### config.mk
export PLATFORM = ihp-sg13g2
export DESIGN_NAME = skid_fifo
export DESIGN_NICKNAME = d
export VERILOG_FILES = /design/src/rtl/test_wrapper_pkg.sv /design/src/rtl/test_wrapper_skid_fifo.sv
export SDC_FILE = /design/constraint.sdc
export NUM_CORES = 1
export LEC_CHECK = 0
export BUFFER_PORTS_ARGS = -buffer_cell sg13g2_buf_2
export CAP_MARGIN = 5
export CORE_UTILIZATION = 50
export DETAILED_ROUTE_END_ITERATION = 12
export GPL_ROUTABILITY_DRIVEN = 0
export HOLD_SLACK_MARGIN = 0.15
export PLACE_DENSITY = 0.76
export SETUP_SLACK_MARGIN = 0.5
export SLEW_MARGIN = 20
export SYNTH_ARGS = -nofsm -noshare
export SYNTH_HDL_FRONTEND = slang
export SYNTH_SLANG_ARGS = --single-unit
### constraint.sdc
create_clock -name clk -period 2.48 [get_ports clk]
set_input_delay 0.496 -clock clk [delete_from_list [all_inputs] [get_ports clk]]
set_output_delay 0.496 -clock clk [all_outputs]
set_load 0.005 [all_outputs]
### src/rtl/test_wrapper_pkg.sv
// Shared constants and types for the test_wrapper stream-to-memory slice.
package test_wrapper_pkg;

   localparam int unsigned DATA_W = 32;
   localparam int unsigned REG_AW = 12;

   localparam logic [REG_AW-1:0] REG_DMA_EN     = 12'h000;
   localparam logic [REG_AW-1:0] REG_DMA_BASE   = 12'h010;
   localparam logic [REG_AW-1:0] REG_DMA_LEN    = 12'h014;
   localparam logic [REG_AW-1:0] REG_DMA_CYCLES = 12'h018;
   localparam logic [REG_AW-1:0] REG_DMA_START  = 12'h020;
   localparam logic [REG_AW-1:0] REG_AL_EN      = 12'h100;
   localparam logic [REG_AW-1:0] REG_AL_MAXCNT  = 12'h10C;
   localparam logic [REG_AW-1:0] REG_AL_CNTPASS = 12'h110;
   localparam logic [REG_AW-1:0] REG_SKID_EN    = 12'h200;
   localparam logic [REG_AW-1:0] REG_MUX_SEL    = 12'h300;

   typedef enum logic [1:0] {
      IDLE = 2'd0,
      BUSY = 2'd1,
      DONE = 2'd2
   } dma_state_e;

endpackage

### src/rtl/test_wrapper_skid_fifo.sv
// Small FIFO between aligner and DMA; both ready and valid come straight from flops.
module skid_fifo #(
   parameter int unsigned WIDTH = 32,
   parameter int unsigned DEPTH = 2
) (
   input  logic             clk,
   input  logic             areset,
   input  logic             en,
   input  logic             in_valid,
   input  logic [WIDTH-1:0] in_data,
   output logic             in_ready,
   output logic             out_valid,
   output logic [WIDTH-1:0] out_data_c,
   input  logic             out_ready
);
   import test_wrapper_pkg::*;

   localparam int unsigned PTR_W = (DEPTH > 1) ? $clog2(DEPTH) : 1;
   localparam int unsigned CNT_W = $clog2(DEPTH + 1);

   logic [WIDTH-1:0] mem_q [DEPTH];
   logic [PTR_W-1:0] wr_ptr_q, rd_ptr_q;
   logic [CNT_W-1:0] count_q, count_d;
   logic             push_c, pop_c;

   function automatic logic [PTR_W-1:0] next_ptr(input logic [PTR_W-1:0] p);
      return (p == PTR_W'(DEPTH - 1)) ? '0 : p + PTR_W'(1);
   endfunction

   // Occupancy next-state; a disabled FIFO collapses to empty
   always_comb begin
      push_c  = en && in_valid && in_ready;
      pop_c   = en && out_valid && out_ready;
      count_d = count_q;
      if (!en)                 count_d = '0;
      else if (push_c && !pop_c) count_d = count_q + CNT_W'(1);
      else if (!push_c && pop_c) count_d = count_q - CNT_W'(1);
   end

   always_ff @(posedge clk or posedge areset) begin
      if (areset) begin
         wr_ptr_q  <= '0;
         rd_ptr_q  <= '0;
         count_q   <= '0;
         in_ready  <= 1'b0;
         out_valid <= 1'b0;
         for (int i = 0; i < int'(DEPTH); i++) mem_q[i] <= '0;
      end else begin
         count_q   <= count_d;
         in_ready  <= !en || (count_d < CNT_W'(DEPTH));
         out_valid <= (count_d != '0);
         if (!en) begin
            wr_ptr_q <= '0;
            rd_ptr_q <= '0;
         end else begin
            if (push_c) begin
               mem_q[wr_ptr_q] <= in_data;
               wr_ptr_q        <= next_ptr(wr_ptr_q);
            end
            if (pop_c) rd_ptr_q <= next_ptr(rd_ptr_q);
         end
      end
   end

   assign out_data_c = mem_q[rd_ptr_q];

endmodule

# == Word level (Yosys, flattened, before mapping) ==
# Index checks and enable logic that the tools add are counted.
# word_totals
regBits,70
in_bits,37
out_inout_bits,34
# classes
add_sub_neg,4
order_cmp,4
n_eq_ne,2
muxes,15
n_bitwise,2
reduce_logical,13
# ops
cell,n
32-bit two-way mux,4
64-bit bitwise mux,1
32-bit demux with 1-bit select,1
1-bit logical AND,7
1-bit two-way mux,6
2-bit two-way mux,3
"2-bit greater-or-equal comparator, second input constant",2
"2-bit by 1-bit != test with 1-bit output, second input constant",2
1-bit NOT with 2-bit output,2
1-bit logical NOT,3
"1-bit adder, second input constant",2
"2-bit by 1-bit adder with 2-bit output, second input constant",1
"2-bit by 1-bit < comparator with 1-bit output, second input constant",1
"2-bit < comparator, second input constant",1
2-bit AND reduction,1
2-bit nonzero test,1
"2-bit by 1-bit subtractor with 2-bit output, second input constant",1
1-bit logical OR,1

# == Depth between registers and ports, before layout ==
# Gate-level depths: netlist of run 1.
# logic_depth
ltp_word,9
mapped_depth,4
depth_no_buf,4

# == Least setup slack after synthesis of run 1 ==
# No wires, ideal clock.
# synth_timing
kind,input port to flip-flop
start,input port in_valid
end,register mem_q[32] (netlist bit)
setup_time_ns,0.122
arrival_ns,1.090
t_required_ns,2.358
setup_slack_ns,1.269
cell_stages,4
n_path_buf,1
path_cell_list,nand2_2 > nor3_2 > buf_8 > mux2_1
# synth_between
elab_chain_len,3
# synth_lines
element,line,rtl
from (decl),test_wrapper_skid_fifo.sv:9,"input logic in_valid,"
1-bit logical AND (2 in a row),test_wrapper_skid_fifo.sv:32,push_c = en && in_valid && in_ready;
2-bit AND reduction (no line),n/a,
"to (signal, indexed assignment)",test_wrapper_skid_fifo.sv:57,mem_q[wr_ptr_q] <= in_data;
to (decl),test_wrapper_skid_fifo.sv:21,logic [WIDTH-1:0] mem_q [DEPTH];
# Every way passes these cells.
# A chain may end at the register's enable or synchronous reset.

# == Worst setup path in the final report of run 1 ==
# layout_timing
start,register rd_ptr_q
end,output port out_data_c[31]
# layout_between
elab_chain_len,4
# layout_lines
element,line,rtl
from (decl),test_wrapper_skid_fifo.sv:22,"logic [PTR_W-1:0] wr_ptr_q, rd_ptr_q;"
from (signal assigned),test_wrapper_skid_fifo.sv:60,if (pop_c) rd_ptr_q <= next_ptr(rd_ptr_q);
1-bit NOT with 2-bit output (not written as such),test_wrapper_skid_fifo.sv:65,assign out_data_c = mem_q[rd_ptr_q];
32-bit two-way mux (not written as such) (3 in a row),test_wrapper_skid_fifo.sv:65,
to (decl),test_wrapper_skid_fifo.sv:13,"output logic [WIDTH-1:0] out_data_c,"
# Every way passes these cells. The select of a mux whose other input is x is not followed.

==> flow_summary_export.csv, run 1 <==
group,metric,value,unit
run_status,status,"finished, violations left",
run_status,violations,"fanout limit",
sta,grt_setup_unrepaired,"false",
clocking,clk_pin_slew,0.03,ns
floorplanning,nWellTaps,0,
detailed_routing,metal4_length,6,microns
power,ir_worst_vdd,5.26,mV
detailed_routing,dr.pass1.iters,4,
global_routing,grt_usage,6.51,%
detailed_routing,drt-initial-drc-count,95,
clocking,htree_levels,4,
clocking,ctsHoldBuffers,0,
yosys,synth_area,5560,sq um
setup_path,critPathRequiredTime,1.98,ns
worst_hold_path,hp-class,"reg -> reg",
detailed_routing,routed.top_layer,"Metal4",
setup_path,timing.rr.start,"in_ready$_DFF_PP0_",
power,power.density,592,nW/um^2
setup_path,r2r_setup_slack,1.20,ns
power,finalPower,0.00396,W
setup_path,timing.critical_path.from,"rd_ptr_q$_DFFE_PP0P_",
placed_design,portBuffers,70,
setup_path,reg2reg_to,"mem_q[63]$_DFFE_PP0P_",
setup_path,critPathSlowestCell,"dfrbpq_1",
placed_design,place_hpwl,6.97,mm
detailed_routing,vias_per_cell,5.78,
floorplanning,dieArea,19700,sq um
clocking,clock_path_buffers,2,
setup_path,worstRegToRegCells,5,
detailed_routing,metal2_length,5.22,mm
setup_path,path_delay_family,"buffers and inverters",
global_routing,grt_overflow_total,0,
setup_path,critical_path_depth,4,
floorplanning,core,10700,sq um
layout,syn_to_final_growth,20.3,%
setup_path,path_class,"reg -> out",
sta,drv_fanout,1,
clocking,cts_tree,"built",
layout,multi_input_area,1980,sq um
yosys,synth_top_area_share,61.6,%
clocking,insertion_delay,0.33,ns
setup_path,cp-start-kind,"flop",
clocking,postCtsSetupRepairBufs,0,
setup_path,critPathArrivalTime,1.33,ns
detailed_routing,drc,0,
setup_path,cp_slowest_stage_delay,0.31,ns
yosys,synth.area.top_cells,"dfrbpq_1, mux2_1, buf_8",
setup_path,worstPathMaxFanout,8,
layout,nets,341,
run,cap_violations,0,
global_routing,grt_pass1_wl,13.9,mm
yosys,yosys_warnings,1,
yosys,ys_seq_area_share,61.6,%
setup_path,cp_cell_sequence,"buf_2, buf_1, mux2_1, buf_2",
sta,drv_slew,0,
yosys,syn-instance-count,201,
detailed_routing,drt-total-wl,8.94,mm
detailed_routing,final_antenna_net_count,0,
layout,antenna_cells,0,
clocking,root_buffer,"buf_4",
sta,max_slew_margin,82.4,%
yosys,synth_cell_types,21,
global_routing,grt_max_degree,17,
sta,period_share,73.8,%
setup_path,worstSetupEndpoint,"out_data_c[31]",
power,leakagePower,301,nW
yosys,syn_nets,238,
clocking,cts_sinks,70,
clocking,cts_buffers,17,
yosys,yosysMostFrequentCell,"mux2_1",
yosys,synth-seq-cells,70,
floorplanning,rows,27,
floorplanning,fp.dieW,140,microns
yosys,yosysTopAreaCell,"dfrbpq_1",
setup_path,cpMostUsedCell,"buf_2",
sta,worstMarginPinSlew,0.442,ns
yosys,ys.flop_type,"dfrbpq_1",
sta,hold_violations,0,
floorplanning,fp.dieH,140,microns
clocking,post_cts_resized,0,
layout,drive_above_1_share,30.1,%
setup_path,crit_buf_inv,3,
sta,fin_skew,0.00211,ns
yosys,synthTopCellsByCount,"mux2_1, dfrbpq_1, buf_2",
yosys,syn_avg_cell_area,27.7,sq um
worst_hold_path,hold_depth,1,
detailed_routing,vias,1804,
floorplanning,initial_utilization,51.9,%
sta,final-setup-viol-count,0,
global_routing,grt_pass1_vias,2080,
layout,fill_cells,526,
global_routing,antenna_found_initial,0,
detailed_routing,wl_metal3,3.71,mm
detailed_routing,detail_route.wl_per_cell,28.7,microns
layout,seqCellArea,3430,sq um
floorplanning,io_pins,71,
sta,fin_setup_tns,0,ns
setup_path,cp-end-kind,"output port",
sta,max_freq,546,MHz
sta,fin_crit,1.83,ns
==> worst min-delay path by stage <==
| stage | from | end |
|---|---|---|
| after floorplan | mem_q[32]$_DFFE_PP0P_ | mem_q[32]$_DFFE_PP0P_ |
| after global placement | mem_q[50]$_DFFE_PP0P_ | mem_q[50]$_DFFE_PP0P_ |
| after detailed placement | mem_q[35]$_DFFE_PP0P_ | mem_q[35]$_DFFE_PP0P_ |
| after CTS | en | in_ready$_DFF_PP0_ |
| after global routing | en | in_ready$_DFF_PP0_ |
| final | mem_q[54]$_DFFE_PP0P_ | mem_q[54]$_DFFE_PP0P_ |
==> metal layers <==
| metal | global-route usage, % | up-vias |
|---|---|---|
| Metal4 | 0 | 0 |
| Metal2 | 17.2 | 809 |
| Metal3 | 9.72 | 6 |
| Metal5 | 0 | - |
| Metal1 | - | 989 |
==> layout by cell type, fill, tap and decap left out, drive strengths merged <==
master / n
buf: 112
mux2: 97
dfrbpq: 70
inv: 12
nand2: 4
xor2: 3
a21oi: 3
a21o: 2
nor2: 2
nand4: 1
nor3: 1
nand3: 1
xnor2: 1
and2: 1
nand2b: 1
o21ai: 1
==> power by group <==
part,total (W),internal [W],switching (W)
combinational,0.000816,0.000554,0.000262
clock,0.000796,0.000497,0.000298
sequential,0.00235,0.00218,0.000167
==> sequential cells by signal, summed over array words and instances, names as in the netlist <==
signal,count
count_q,2
in_ready,1
mem_q,64
out_valid,1
rd_ptr_q,1
wr_ptr_q,1
==> through the flow <==
| step | hold slack, ns | util, % | cells | instance area [sq um] | worst slack, ns |
|---|---|---|---|---|---|
| 2_1_floorplan | 0.299 | - | 201 | 5560 | 0.555 |
| 3_3_place_gp | 0.308 | 58.2 | 285 | 6250 | 0.900 |
| 3_5_place_dp | 0.309 | 58.2 | 285 | 6250 | 0.846 |
| 4_1_cts | 0.317 | 62.4 | 312 | 6690 | 0.605 |
| 5_1_grt | 0.304 | 62.4 | 312 | 6690 | 0.526 |
| 6_report | 0.316 | 62.4 | 312 | 6690 | 0.649 |
==> cell type report <==
| cell class | count | area share [%] |
|---|---|---|
| Sequential cell | 70 | 51.2 |
| Inverter | 2 | 0.190 |
| Clock inverter | 10 | 0.813 |
| Clock buffer | 17 | 5.86 |
| Timing Repair Buffer | 95 | 12.3 |
| Multi-Input combinational cell | 118 | 29.7 |
==> cell families after synthesis <==
kind of cell    synth area share (%)
simple gates                    1.83
xor+xnor                        1.04
compound gates                  1.11
flops                           61.6
buf+inv                         2.71
mux                             31.7
Note: power is estimated with default switching activity, not from simulation.
==> run 2, diff against run 1 <==
==> constraint.sdc (replaced) <==
create_clock -name clk -period 1.7 [get_ports clk]
set_input_delay 0.34 -clock clk [delete_from_list [all_inputs] [get_ports clk]]
set_output_delay 0.34 -clock clk [all_outputs]
set_load 0.005 [all_outputs]
==> run 2 against run 1 <==
  * The flow still finishes with violations (fanout limit)
  * Worst setup slack got worse by 0.29 ns
  * Final cell count up 3.8%
  * Wire length grew 4.0%
  * Clock-buffer cell count did not move
  * First-iteration DRC count down 1.1%
  * Clock skew up 0.0020 ns
  * Sequential share of layout area is 2.0 points lower
  * Power grew 48%
  * Combinational power up 57%
  * Sequential power increased by 46%
  * Largest cell class unchanged
==> flow_summary_export.csv, run 2 (synthesis results as in run 1) <==
group,metric,value,unit
floorplanning,dieArea,19700,sq um
setup_path,cp_slowest_stage_delay,0.24,ns
setup_path,critical_path_depth,4,
layout,antenna_cells,0,
worst_hold_path,hp-class,"in -> reg",
sta,max_slew_margin,91.4,%
floorplanning,io_pins,71,
detailed_routing,dr.pass1.iters,4,
run_status,status,"finished, violations left",
clocking,insertion_delay,0.33,ns
global_routing,grt_pass1_wl,14.7,mm
global_routing,grt_usage,6.72,%
global_routing,grt_pass1_vias,2177,
sta,fin_setup_tns,0,ns
detailed_routing,wl_metal3,3.90,mm
detailed_routing,final_antenna_net_count,0,
setup_path,worstSetupEndpoint,"out_data_c[29]",
detailed_routing,detail_route.wl_per_cell,28.7,microns
run,cap_violations,0,
setup_path,timing.rr.start,"in_ready$_DFF_PP0_",
detailed_routing,vias_per_cell,5.76,
floorplanning,core,10700,sq um
clocking,clk_pin_slew,0.03,ns
setup_path,worstRegToRegCells,5,
setup_path,path_class,"reg -> out",
global_routing,grt_max_degree,17,
power,finalPower,0.00588,W
setup_path,crit_buf_inv,3,
floorplanning,rows,27,
clocking,ctsHoldBuffers,0,
global_routing,antenna_found_initial,0,
layout,top_regs,"mem_q x64, count_q x2",
sta,period_share,79.1,%
power,ir_worst_vdd,4.74,mV
floorplanning,nWellTaps,0,
placed_design,place_inst,288,
layout,nets,353,
sta,hold_ws,0.177,ns
detailed_routing,metal4_length,89,microns
placed_design,place_hpwl,7.05,mm
setup_path,cp-start-kind,"flop",
layout,fill_cells,506,
setup_path,timing.critical_path.from,"rd_ptr_q$_DFFE_PP0P_",
floorplanning,fp.dieH,140,microns
floorplanning,initial_utilization,51.9,%
setup_path,r2r_setup_slack,0.58,ns
sta,hold_violations,0,
detailed_routing,drt-initial-drc-count,94,
layout,multi_input_area,1980,sq um
detailed_routing,vias,1866,
layout,syn_to_final_growth,25.2,%
clocking,cts_tree,"built",
sta,drv_fanout,1,
sta,fin_skew,0.00411,ns
sta,worstMarginPinSlew,0.215,ns
power,leakagePower,292,nW
clocking,cts_buffers,17,
layout,largest_register_ffs,64,
global_routing,grt_overflow_total,0,
setup_path,critPathSlowestCell,"dfrbpq_2",
setup_path,path_delay_family,"buffers and inverters",
layout,top_register,"mem_q",
sta,grt_setup_unrepaired,"true",
sta,max_freq,744,MHz
clocking,clock_path_buffers,2,
clocking,htree_levels,4,
setup_path,reg2reg_to,"mem_q[62]$_DFFE_PP0P_",
layout,most-common-layout-cells,"mux2_1, buf_2, dfrbpq_1",
detailed_routing,metal2_length,5.31,mm
setup_path,critPathArrivalTime,1.00,ns
setup_path,cp_cell_sequence,"buf_1, buf_8, mux2_1, buf_2",
detailed_routing,drt-total-wl,9.30,mm
detailed_routing,drc,0,
floorplanning,fp.dieW,140,microns
layout,instances_no_fill,324,
layout,layout_commonest_cell,"mux2_1",
clocking,cts_sinks,70,
placed_design,portBuffers,70,
run_status,violations,"fanout limit",
sta,drv_slew,0,
layout,seqCellArea,3430,sq um
sta,fin_crit,1.34,ns
clocking,root_buffer,"buf_4",
layout,drive_above_1_share,34.9,%
setup_path,critPathRequiredTime,1.36,ns
setup_path,cp-end-kind,"output port",
power,power.density,844,nW/um^2
setup_path,worstPathMaxFanout,5,
sta,final-setup-viol-count,0,
## run 2: area by class of cell
| type | count | share of cell area (%) |
|---|---|---|
| clock buffers | 17 | 5.63 |
| repair buffers | 107 | 15.6 |
| inverters | 2 | 0.208 |
| clock inverters | 10 | 0.781 |
| flip-flops and latches | 70 | 49.3 |
| multi-input cells | 118 | 28.5 |
## run 2: repair_timing
| item | in CTS | in global routing |
|---|---|---|
| gates resized for setup | 16 | 5 |
| setup buffers | 5 | 4 |
| endpoints found under the setup margin | 32 | 74 |
| pin swaps | 0 | 2 |
## run 2: through the flow
| step | worst slack (ns) | util, % | instance area, sq um |
|---|---|---|---|
| after floorplan | 0.545 | - | 5570 |
| after global placement | 0.355 | 58.7 | 6290 |
| after detailed placement | 0.362 | 58.7 | 6290 |
| after CTS | 0.351 | 64.3 | 6900 |
| after global routing | 0.290 | 64.9 | 6970 |
| final | 0.356 | 64.9 | 6970 |
## run 2: worst min path at each step
| stage | slack (ns) | from | end | cells after the start |
|---|---|---|---|---|
| 6_report | 0.18 | en | in_ready$_DFF_PP0_ | 2 |
| 5_1_grt | 0.15 | en | in_ready$_DFF_PP0_ | 2 |
| 4_1_cts | 0.16 | en | in_ready$_DFF_PP0_ | 2 |
| 3_5_place_dp | 0.31 | mem_q[6]$_DFFE_PP0P_ | mem_q[6]$_DFFE_PP0P_ | 1 |
| 3_3_place_gp | 0.31 | mem_q[51]$_DFFE_PP0P_ | mem_q[51]$_DFFE_PP0P_ | 1 |
| 2_1_floorplan | 0.30 | mem_q[32]$_DFFE_PP0P_ | mem_q[32]$_DFFE_PP0P_ | 1 |
## run 2: metal layers
metal	GRT usage, %	share of wire (%)	vias up
Metal1	-	-	1015
Metal2	17.2	57	835
Metal3	10.5	42	16
Metal4	0	0.96	0
Metal5	0	0	-
## run 2: worst reg2reg max path: stages, from the launching register on
cell	delay (ns)
dfrbpq_1	0.23
nand2_2	0.10
nor3_2	0.17
buf_4	0.17
buf_4	0.14
mux2_2	0.19
## run 2: power breakdown
part | switching, W | internal (W)
Clock | 0.000439 | 0.000725
Combinational | 0.000400 | 0.000881
Sequential | 0.000249 | 0.00319
==> run 3, diff against run 2 <==
==> constraint.sdc (replaced) <==
create_clock -name clk -period 1.34 [get_ports clk]
set_input_delay 0.268 -clock clk [delete_from_list [all_inputs] [get_ports clk]]
set_output_delay 0.268 -clock clk [all_outputs]
set_load 0.005 [all_outputs]
==> run 3 against run 2 <==
  * The flow still finishes with violations (fanout limit)
  * Via count up 8.6%
  * Hold slack worse by 0.016 ns
  * Sequential power up 27%
  * Wire length up 5.4%
  * Clock skew up 0.0013 ns
  * Final cell count up 13%
  * Critical endpoint is now out_data_c[15]
==> flow_summary_export.csv, run 3 (synthesis results as in run 1) <==
group,metric,value,unit
detailed_routing,vias,2027,
layout,antenna_cells,0,
worst_hold_path,hp-class,"in -> async",
setup_path,path_class,"reg -> out",
sta,drv_slew,0,
layout,largest_register_ffs,64,
global_routing,grt_usage,7.04,%
setup_path,cp-end-kind,"output port",
clocking,root_buffer,"buf_4",
placed_design,place_inst,288,
setup_path,timing.critical_path.from,"rd_ptr_q$_DFFE_PP0P_",
power,finalPower,0.00766,W
layout,syn_to_final_growth,40.6,%
setup_path,path_delay_family,"buffers and inverters",
clocking,clk_pin_slew,0.03,ns
run_status,violations,"fanout limit",
floorplanning,initial_utilization,51.9,%
detailed_routing,drt-initial-drc-count,107,
floorplanning,fp.dieW,140,microns
setup_path,critPathRequiredTime,1.07,ns
sta,max_slew_margin,90.6,%
global_routing,grt_pass1_wl,14.9,mm
power,switching_share,18.6,%
detailed_routing,drt-total-wl,9.80,mm
global_routing,grt_pass1_vias,2159,
power,intPower,0.00623,W
sta,worstMarginPinSlew,0.237,ns
layout,top_regs,"mem_q x64, count_q x2",
run,cap_violations,0,
setup_path,timing.rr.start,"in_ready$_DFF_PP0_",
sta,fin_crit,1.24,ns
floorplanning,io_pins,71,
setup_path,worstPathMaxFanout,6,
detailed_routing,detail_route.wl_per_cell,26.8,microns
setup_path,r2r_setup_slack,0.35,ns
power,power_frac_clock,19.5,%
global_routing,grt_overflow_total,0,
floorplanning,nWellTaps,0,
setup_path,critPathSlowestCell,"dfrbpq_2",
layout,top_register,"mem_q",
sta,fin_setup_tns,0,ns
setup_path,cp_cell_sequence,"buf_2, buf_8, mux2_1, buf_2",
setup_path,cp_slowest_stage_delay,0.22,ns
detailed_routing,vias_per_cell,5.54,
detailed_routing,dr.pass1.iters,4,
power,combPwrFrac,23.6,%
power,leakagePower,263,nW
detailed_routing,final_antenna_net_count,0,
global_routing,antenna_found_initial,0,
sta,period_share,92.5,%
setup_path,crit_buf_inv,3,
clocking,insertion_delay,0.34,ns
clocking,clock_path_buffers,2,
setup_path,critPathArrivalTime,0.97,ns
sta,final-setup-viol-count,0,
global_routing,grt_max_degree,17,
setup_path,reg2reg_to,"count_q[0]$_DFF_PP0_",
floorplanning,dieArea,19700,sq um
sta,hold_violations,0,
setup_path,cp-start-kind,"flop",
clocking,htree_levels,4,
layout,most-common-layout-cells,"mux2_1, buf_2, dfrbpq_1",
setup_path,critical_path_depth,4,
run_status,status,"finished, violations left",
clocking,cts_tree,"built",
power,power.switching,0.00143,W
sta,fin_skew,0.00540,ns
detailed_routing,drc,0,
layout,nets,395,
floorplanning,rows,27,
clocking,cts_buffers,17,
floorplanning,fp.dieH,140,microns
clocking,cts_sinks,70,
sta,drv_fanout,1,
power,seqPwrFrac,56.9,%
floorplanning,core,10700,sq um
setup_path,worstSetupEndpoint,"out_data_c[15]",
placed_design,portBuffers,70,
setup_path,cpMostUsedCell,"buf_2",
placed_design,place_hpwl,6.92,mm
power,ir_worst_vdd,7.64,mV
setup_path,worstRegToRegCells,8,
layout,layout_commonest_cell,"mux2_1",
power,power.density,979,nW/um^2
layout,instances_no_fill,366,
sta,grt_setup_unrepaired,"true",
sta,max_freq,807,MHz
layout,drive_above_1_share,34.2,%
[run 3: cell types whose count changed in the layout (fill, tap and decap cells not counted), sizes merged]
cell and delta:
buf +9, dlygate4sd1 +1, dlygate4sd3 +32
[run 3: final cells by class]
| cell class | count | area, sq um |
|---|---|---|
| clock inverter | 10 | 54.4 |
| clock buffer | 17 | 392 |
| sequential | 70 | 3430 |
| fill | 428 | 2910 |
| multi-input combinational | 118 | 1990 |
| timing repair buffer | 149 | 1930 |
| inverter | 2 | 18.1 |
[run 3: how the worst min path moves through the flow]
stage / startpoint / to / slack (ns) / cells after the start
3_5_place_dp: mem_q[2]$_DFFE_PP0P_ / mem_q[2]$_DFFE_PP0P_ / 0.31 / 1
3_3_place_gp: mem_q[34]$_DFFE_PP0P_ / mem_q[34]$_DFFE_PP0P_ / 0.31 / 1
2_1_floorplan: mem_q[32]$_DFFE_PP0P_ / mem_q[32]$_DFFE_PP0P_ / 0.30 / 1
5_1_grt: areset / mem_q[9]$_DFFE_PP0P_ / 0.16 / 2
4_1_cts: areset / mem_q[41]$_DFFE_PP0P_ / 0.15 / 2
6_report: areset / mem_q[41]$_DFFE_PP0P_ / 0.16 / 2
[run 3: timing repair]
action / 4_1_cts / 5_1_grt
gates cloned: 0 / 0
endpoints found under the hold margin: 70 / 0
endpoints found under the setup margin: 98 / 103
pin swaps: 2 / 3
resized for setup: 29 / 9
setup buffers: 15 / 3
hold buffers: 33 / 0
[run 3: metrics by stage]
step | setup slack, ns | utilization [%] | cell area (sq um) | hold WS, ns
after global placement | 0.148 | 59.3 | 6360 | 0.308
after global routing | 0.0498 | 72.9 | 7820 | 0.155
after CTS | 0.0883 | 72.3 | 7750 | 0.153
final | 0.100 | 72.9 | 7820 | 0.161
after floorplan | 0.357 | - | 5660 | 0.299
after detailed placement | 0.140 | 59.3 | 6360 | 0.311
[run 3: routing by layer]
| layer | wire length (microns) | track usage, % | vias up |
|---|---|---|---|
| Metal5 | 0 | 0 | - |
| Metal4 | 161 | 0 | 0 |
| Metal3 | 3940 | 9.84 | 25 |
| Metal2 | 5700 | 19.5 | 904 |
| Metal1 | - | - | 1098 |
[run 3: power by group through the flow]
stage / sequential (W) / clock (W) / combinational (W)
6_report: 0.00435 / 0.00149 / 0.00181
5_1_grt: 0.00443 / 0.00161 / 0.00197
4_1_cts: 0.00435 / 0.00151 / 0.00179
3_5_place_dp: 0.00438 / 0 / 0.00156
3_3_place_gp: 0.00437 / 0 / 0.00155
2_1_floorplan: 0.00426 / 0 / 0.00106
